<file path="config.mk">
export PLATFORM = asap7
export DESIGN_NAME = mem_rd_check
export DESIGN_NICKNAME = d
export VERILOG_FILES = /design/src/rtl/mem_rd_check.sv
export SDC_FILE = /design/constraint.sdc
export NUM_CORES = 1
export LEC_CHECK = 0
export ABC_CLOCK_PERIOD_IN_PS = 205
export BUFFER_PORTS_ARGS = -buffer_cell BUFx2_ASAP7_75t_R
export CAP_MARGIN = 30
export CORE_ASPECT_RATIO = 0.5
export CORE_MARGIN = 1
export CORE_UTILIZATION = 36
export CORNER = BC
export DETAILED_ROUTE_END_ITERATION = 12
export SYNTH_ARGS = -nofsm -noshare
export SYNTH_HDL_FRONTEND = slang
export SYNTH_SLANG_ARGS = --single-unit
export TNS_END_PERCENT = 5
</file>
<file path="constraint.sdc">
# times in ps, capacitances in fF
create_clock -name clk -period 205 [get_ports clk]
set_input_delay 61.5 -clock clk [delete_from_list [all_inputs] [get_ports clk]]
set_output_delay 61.5 -clock clk [all_outputs]
set_load 5 [all_outputs]
</file>
<file path="src/rtl/mem_rd_check.sv">
`default_nettype none
// ============================================================================
//  Module   : mem_rd_check
//  Purpose  : Single-outstanding memory read engine with parity checking.
//             A request is turned into a one-cycle read strobe, the memory
//             word {parity, data[7:0]} is captured two clocks after accept,
//             returned with a parity-error flag, and odd-parity captures are
//             tallied in a saturating error counter.
//  Ports    : clk, rst (async, active-high)
//             req_valid/req_ready/req_addr      - read request handshake
//             mem_read/mem_address/mem_data_out - memory read port
//             rsp_valid/rsp_ready/rsp_data/rsp_perr - response handshake
//             err_clr/err_count                 - parity error counter
//  Revision : 1.0 - initial release
// ============================================================================
module mem_rd_check #(
    parameter int ERR_W = 8
) (
    input  logic             clk,
    input  logic             rst,
    input  logic             req_valid,
    output logic             req_ready,
    input  logic [15:0]      req_addr,
    output logic             mem_read,
    output logic [15:0]      mem_address,
    input  logic [8:0]       mem_data_out,
    output logic             rsp_valid,
    input  logic             rsp_ready,
    output logic [7:0]       rsp_data,
    output logic             rsp_perr,
    input  logic             err_clr,
    output logic [ERR_W-1:0] err_count
);

    typedef enum logic [1:0] {
        S_IDLE  = 2'd0,
        S_ISSUE = 2'd1,
        S_WAIT  = 2'd2,
        S_RESP  = 2'd3
    } state_t;

    localparam logic [ERR_W-1:0] C_ERR_MAX = {ERR_W{1'b1}};
    localparam logic [ERR_W-1:0] C_ERR_ONE = ERR_W'(1);

    state_t           state_q, state_d;
    logic             mem_read_q, mem_read_d;
    logic [15:0]      addr_q, addr_d;
    logic             rsp_valid_q, rsp_valid_d;
    logic [7:0]       rsp_data_q, rsp_data_d;
    logic             rsp_perr_q, rsp_perr_d;
    logic [ERR_W-1:0] err_q, err_d;

    logic w_accept;
    logic w_parity_odd;
    logic w_capture;

    // req_ready has to follow rsp_ready in the same cycle so a response can
    // retire and a new request be taken on one edge; it is therefore decoded
    // from the state register rather than registered itself. Gating with rst
    // keeps the block from advertising readiness while held in reset.
    assign req_ready = !rst &&
                       ((state_q == S_IDLE) || ((state_q == S_RESP) && rsp_ready));

    assign w_accept     = req_valid && req_ready;
    assign w_parity_odd = ^mem_data_out;
    assign w_capture    = (state_q == S_WAIT);

    always_comb begin
        state_d     = state_q;
        mem_read_d  = 1'b0;          // strobe defaults low: never held past ISSUE
        addr_d      = addr_q;
        rsp_valid_d = rsp_valid_q;
        rsp_data_d  = rsp_data_q;
        rsp_perr_d  = rsp_perr_q;

        case (state_q)
            S_IDLE: begin
                if (w_accept) begin
                    addr_d     = req_addr;
                    mem_read_d = 1'b1;
                    state_d    = S_ISSUE;
                end
            end
            S_ISSUE: begin
                // memory samples read/address on this edge
                state_d = S_WAIT;
            end
            S_WAIT: begin
                rsp_data_d  = mem_data_out[7:0];
                rsp_perr_d  = w_parity_odd;
                rsp_valid_d = 1'b1;
                state_d     = S_RESP;
            end
            S_RESP: begin
                if (rsp_ready) begin
                    rsp_valid_d = 1'b0;
                    if (w_accept) begin
                        // retire and re-issue on the same edge, no idle bubble
                        addr_d     = req_addr;
                        mem_read_d = 1'b1;
                        state_d    = S_ISSUE;
                    end else begin
                        state_d = S_IDLE;
                    end
                end
            end
            default: state_d = S_IDLE;
        endcase
    end

    // Error counter: clear dominates a coincident odd-parity capture.
    always_comb begin
        err_d = err_q;
        if (err_clr) begin
            err_d = '0;
        end else if (w_capture && w_parity_odd && (err_q != C_ERR_MAX)) begin
            err_d = err_q + C_ERR_ONE;
        end
    end

    always_ff @(posedge clk or posedge rst) begin
        if (rst) begin
            state_q     <= S_IDLE;
            mem_read_q  <= 1'b0;
            addr_q      <= 16'h0000;
            rsp_valid_q <= 1'b0;
            rsp_data_q  <= 8'h00;
            rsp_perr_q  <= 1'b0;
            err_q       <= '0;
        end else begin
            state_q     <= state_d;
            mem_read_q  <= mem_read_d;
            addr_q      <= addr_d;
            rsp_valid_q <= rsp_valid_d;
            rsp_data_q  <= rsp_data_d;
            rsp_perr_q  <= rsp_perr_d;
            err_q       <= err_d;
        end
    end

    assign mem_read    = mem_read_q;
    assign mem_address = addr_q;
    assign rsp_valid   = rsp_valid_q;
    assign rsp_data    = rsp_data_q;
    assign rsp_perr    = rsp_perr_q;
    assign err_count   = err_q;

endmodule
`default_nettype wire
</file>
==> flow_metrics.tcl, run 1 <==
set metrics [dict create \
    ir_drop_mv 8.658 \
    power_uw 1432 \
    grt_pass1_wl_microns 912 \
    syn2layout_area_growth_pct 34.96 \
    wire_per_inst_microns 1.546 \
    design_area_sq_um 36.30 \
    rsz0062_at_grt "true" \
    core_area_sq_um 72.17 \
    io_buffers 65 \
    cts_sinks 37 \
    crit_chain "INVx3 -> AND3x1 -> AOI21x1 -> NOR2x1 -> BUFx3" \
    synthAdderAreaFrac 0 \
    htreeDepth 2 \
    synth_compound_area_frac 0.1463 \
    rrSetupSlack_ps 10 \
    grt_pass1_vias 2120 \
    syn-instance-count 187 \
    gp_congestion 0.5518 \
    pin_count 66 \
    critPathKind "reg2out" \
    drv_cap 0 \
    fin_util 0.5030 \
    diodes 0 \
    slowest_stage "DFFASRHQNx1" \
    vias_per_cell 5.836 \
    tns_ps -11.11 \
    crit_buf_inv 2 \
    grt_max_degree 29 \
    violations "setup timing" \
    numCtsBuffers 5 \
    first_pass_iters 3 \
    max_clock_freq_ghz 4.627 \
    max_slew_margin 0.8001 \
    critPathTopFamily "flip-flops" \
    rows 22 \
    critPathMaxStageDelay_ps 49 \
    ys_top_cells_by_area "DFFASRHQNx1, OA21x2, INVx1" \
    holdPathEnd "err_count[7]" \
    clkPwrFrac 0.155 \
    cp_max_fo 2 \
    initial_core_util 0.3727 \
    ys_ff_latch 37 \
    hold_class "in2reg" \
    status "complete, but fails checks" \
    cts_buffer_depth 2 \
    reg2reg_depth 5 \
    clk_pin_slew_ps 17 \
    cts_hold_buffers 0 \
    crit_required_ps 144 \
    holdPathStages 2 \
    startpoint "state_q[0]" \
    yosysTopAreaCell "DFFASRHQNx1" \
    rr_startpoint "err_count[1]" \
    synth_top_cell_area_share 0.5214 \
    die_h_microns 8.112 \
    synthXorXnorAreaFrac 0.05474 \
    track_usage 0.06114 \
    holdCritStartpoint "err_clr" \
    cts-root-buf "BUFx4" \
    dpl.hpwl_microns 425.2 \
    fin_skew_ps 1.983 \
    seq_area_frac_synth 0.5214 \
    setup_viol 1 \
    pre_cts_slack_ps -20.32 \
    ys_warn_count 1 \
    cts_tree "built" \
    overflow 0 \
    fin_ws_ps -11.11 \
    netlist_area_sq_um 26.90 \
    die_area_sq_um 115.4 \
    die_w_microns 14.22 \
    ant_nets 0 \
    internal-power_uw 868.9 \
    slew_viol_final 0 \
    power_frac_comb 0.527 \
    start_kind "flop" \
    tightest_slew_ps 63.97 \
    clock_latency_ps 41 \
    synth_comb_area_leader "simple AND/OR/NAND/NOR gates" \
    post-route-drc-count 0 \
    min_period_ps 216.1 \
    synth-main-ff-cell "DFFASRHQNx1" \
    end_kind "output port" \
    power.share.sequential 0.318 \
    vias 2031 \
    drive_above_1_share 0.4638 \
    synthSimpleGateAreaFrac 0.1875 \
    synthDistinctLibCells 27 \
    power_density_nw_per_um2 39460 \
    layout_worst_path_cycle_share 1.054 \
    finalHoldViolCount 0 \
    final_nets 333 \
    place_area_sq_um 35.04 \
    drt_iter0_markers 21 \
    wl_microns 538 \
    async_flop_share 1.000 \
    switchingPower_uw 563.5 \
    critPathArrivalTime_ps 155 \
    switching_share 0.3934 \
    synth_area_per_cell_sq_um 0.1439 \
    leakagePower_uw 0.01905 \
    rr_endpoint "err_count[2]" \
]
-- registers in the layout, indices dropped and copies added, names as in the netlist --
| register | cells |
|---|---|
| mem_address | 16 |
| err_count | 8 |
| rsp_data | 8 |
| state_q | 2 |
| mem_read | 1 |
| rsp_perr | 1 |
| rsp_valid | 1 |
-- Yosys cell counts, types with 3 or more instances --
cell	n
AND2x2	3
OR2x2	16
NOR2x1	5
OR4x1	3
XNOR2x2	6
AO21x1	7
BUFx2	3
OR3x1	12
OA21x2	24
DFFASRHQNx1	37
INVx1	40
AND3x1	7
NAND2x1	5
-- what timing repair did --
item                       4_1_cts  5_1_grt
setup endpoints to repair        1        1
setup buffers                    2        0
gates resized for setup          2        0
-- placed cells by master (no fill, tap or decap), types with 2 or more instances in the layout --
cell type / instances
OR3x1: 12
NOR2x1: 5
AND3x1: 7
XNOR2x2: 6
NAND2x1: 5
INVx3: 2
OR4x1: 3
OAI21x1: 2
AOI21x1: 2
AND2x2: 3
OR2x2: 16
BUFx12: 2
AO21x1: 7
BUFx3: 13
AND4x1: 2
BUFx2: 64
TIEHIx1: 37
XNOR2x1: 2
DFFASRHQNx1: 37
OA21x2: 24
INVx1: 39
BUFx4: 5
-- through the flow --
stage	cells	hold WS (ps)
floorplan	223	42.27
global placement	338	44.02
detailed placement	338	45.97
CTS	348	31.85
global route	348	31.63
finish	348	31.95
-- power groups by stage --
stage	clock network, uW	registers, uW	logic, uW
final	222	455	755
after global routing	233	459	787
after CTS	225	456	762
after detailed placement	0	463	746
after global placement	0	461	742
after floorplan	0	463	555
-- final cells by class --
class	instances	area [sq um]
clock buffer	7	0.9769
clock inverter	1	0.08748
fill	400	35.87
inverter	42	1.910
multi-input combinational	102	10.45
sequential	37	14.03
tap	44	1.283
tie	37	1.618
timing repair buffer	78	5.949
-- per-layer routing --
metal	vias up	share of wire	GRT usage	wire length [microns]
M3	121	0.48	0.1194	258
M5	0	0.078	0.03239	42
M4	51	0.071	0.02177	38
M1	778	-	-	-
M2	1081	0.37	0.1279	199
M6	0	0	0	0
M7	-	0	0	0
-- kinds of logic (layout without fill, tap and decap cells) --
| logic type | count (synthesis) | after routing |
|---|---|---|
| AOI/OAI and AO/OA | 37 | 37 |
| xor gates and xnor gates | 9 | 9 |
| buffers and inverters | 47 | 128 |
| DFF | 37 | 37 |
| other | 1 | 37 |
| and+or+nand+nor | 56 | 56 |
-- worst max-delay path by stage --
stage,endpoint,cells past startpoint
after floorplan,err_count[5],6
after global placement,err_count[5],7
after detailed placement,err_count[5],7
after CTS,req_ready,5
after global routing,req_ready,5
final,req_ready,5
-- worst reg2reg max path, stage delays in order (launching register included) --
cell and delay [ps]:
DFFASRHQNx1 50, OR5x1 36, OR4x1 39, AND4x1 26, NAND2x1 12, AND3x1 19
Note: power is estimated with default switching activity, not from simulation.
==> run 2: changes to the inputs <==
Settings changed: PLACE_DENSITY_LB_ADDON set to 0.15, SLEW_MARGIN set to 15.
==> run 2 against run 1 <==
The flow still finishes with violations (setup timing); non-clock buffer count down 2; cell area shrank 1.1%; via count down 3.0%; register-to-register slack gained 2 ps; largest power group unchanged; wire length rose by 0.74%; utilization shrank 0.57 points; sequential power barely moved; global-route usage shrank 0.088 points; first-iteration DRC count up 67%; critical endpoint unchanged; highest routed layer unchanged; flip-flop and latch count unchanged.
==> flow_metrics.tcl, run 2 (synthesis results as in run 1) <==
set metrics [dict create \
    die_w_microns 14.22 \
    grt_max_degree 38 \
    crit_chain "INVx3 -> AND3x1 -> AOI21x1 -> NOR2x1 -> BUFx3" \
    switching_share 0.4034 \
    grt_pass1_vias 1953 \
    drt-m2-wl_microns 219 \
    rr_startpoint "err_count[1]" \
    ir_drop_mv 9.958 \
    status "complete, but fails checks" \
    cts_sinks 37 \
    final_common_cell "BUFx2" \
    grt_pass1_wl_microns 873 \
    layout_worst_path_cycle_share 1.081 \
    final_cell_mix "BUFx2, INVx1, DFFASRHQNx1, TIEHIx1, OA21x2" \
    endpoint "req_ready" \
    rrSetupSlack_ps 12 \
    critPathTopFamily "flip-flops" \
    critPathMaxStageDelay_ps 49 \
    fin_skew_ps 1.720 \
    slowest_stage "DFFASRHQNx1" \
    io_buffers 65 \
    cts_tree "built" \
    rows 22 \
    whs_ps 31.71 \
    end_kind "output port" \
    max_slew_margin 0.7074 \
    largest_register_ffs 16 \
    critPathKind "reg2out" \
    drive_above_1_share 0.4603 \
    vias 1971 \
    cp.depth 5 \
    tightest_slew_ps 93.64 \
    ant_nets 0 \
    reg2reg_depth 5 \
    pin_count 66 \
    pre_cts_slack_ps -18.35 \
    syn2layout_area_growth_pct 33.44 \
    clock_latency_ps 41 \
    switchingPower_uw 561.7 \
    track_usage 0.06026 \
    violations "setup timing" \
    max_clock_freq_ghz 4.512 \
    vias_per_cell 5.697 \
    gp_congestion 0.5165 \
    cp_max_fo 3 \
    htreeDepth 2 \
    m4_length_microns 41 \
    power.share.sequential 0.327 \
    wl_microns 542 \
    rr_endpoint "err_count[2]" \
    cts_buffer_depth 2 \
    start_kind "flop" \
    overflow 0 \
    critPathArrivalTime_ps 160 \
    drt_iter0_markers 35 \
    cts_hold_buffers 0 \
    die_h_microns 8.112 \
    numCtsBuffers 5 \
    dr_wl_m3_microns 243 \
    fin_ws_ps -16.64 \
    crit_required_ps 144 \
    setup_viol 1 \
    first_pass_iters 2 \
    rsz0062_at_grt "true" \
    internal-power_uw 830.8 \
    power_frac_comb 0.543 \
    crit_buf_inv 2 \
    final_nets 331 \
    cts-root-buf "BUFx4" \
    clkPwrFrac 0.131 \
    startpoint "state_q[0]" \
    initial_core_util 0.3727 \
    min_period_ps 221.6 \
    drv_cap 0 \
    diodes 0 \
    post-route-drc-count 0 \
    power_uw 1393 \
    tns_ps -16.64 \
    leakagePower_uw 0.01853 \
    dpl.hpwl_microns 407.4 \
    wire_per_inst_microns 1.566 \
    power_density_nw_per_um2 38790 \
    hold_class "in2reg" \
    core_area_sq_um 72.17 \
    slew_viol_final 0 \
    finalHoldViolCount 0 \
    die_area_sq_um 115.4 \
    clk_pin_slew_ps 17 \
]
run 2: cell count changes in the layout (fill, tap and decap cells not counted):
cell / before / now
BUFx12: 2 / 0
BUFx3: 13 / 11
BUFx2: 64 / 65
BUFx8: 0 / 1
INVx3: 2 / 3
INVx4: 1 / 0
run 2: layout make-up:
cell class | count | area, sq um
tap | 44 | 1.283
fill | 391 | 36.28
multi-input combinational | 102 | 10.45
tie | 37 | 1.618
timing repair buffer | 76 | 5.774
sequential | 37 | 14.03
clock buffer | 7 | 0.7582
clock inverter | 1 | 0.07290
inverter | 42 | 1.910
run 2: worst min-delay path by stage:
stage,to,cells past startpoint,start
detailed placement,err_count[7],1,err_count[7]
global placement,err_count[7],1,err_count[7]
global route,err_count[7],2,err_clr
floorplan,err_count[7],1,err_count[7]
finish,err_count[7],2,err_clr
CTS,err_count[7],2,err_clr
run 2: per-layer routing:
layer | track usage | up-vias | share of wire
M1 | - | 775 | -
M2 | 0.1281 | 1045 | 0.40
M3 | 0.1104 | 105 | 0.45
M4 | 0.02844 | 46 | 0.076
M5 | 0.03202 | 0 | 0.068
M6 | 0 | 0 | 0
M7 | 0 | - | 0
run 2: repair_timing:
item                                    in CTS  in global routing
setup buffers                                1                  0
pin swaps                                    0                  0
resized for setup                            2                  0
endpoints found under the setup margin       1                  1
run 2: power by group through the flow:
stage / clock network (uW) / logic, uW / registers [uW]
2_1_floorplan: 0 / 555 / 463
3_3_place_gp: 0 / 748 / 461
3_5_place_dp: 0 / 753 / 461
4_1_cts: 186 / 762 / 455
5_1_grt: 193 / 785 / 459
6_report: 182 / 756 / 455
run 2: stage by stage:
step / area, sq um / cells / utilization
after global routing: 35.90 / 346 / 0.4974
after detailed placement: 34.95 / 337 / 0.4842
after CTS: 35.90 / 346 / 0.4974
after global placement: 34.95 / 337 / 0.4842
after floorplan: 28.47 / 223 / -
final: 35.90 / 346 / 0.4974
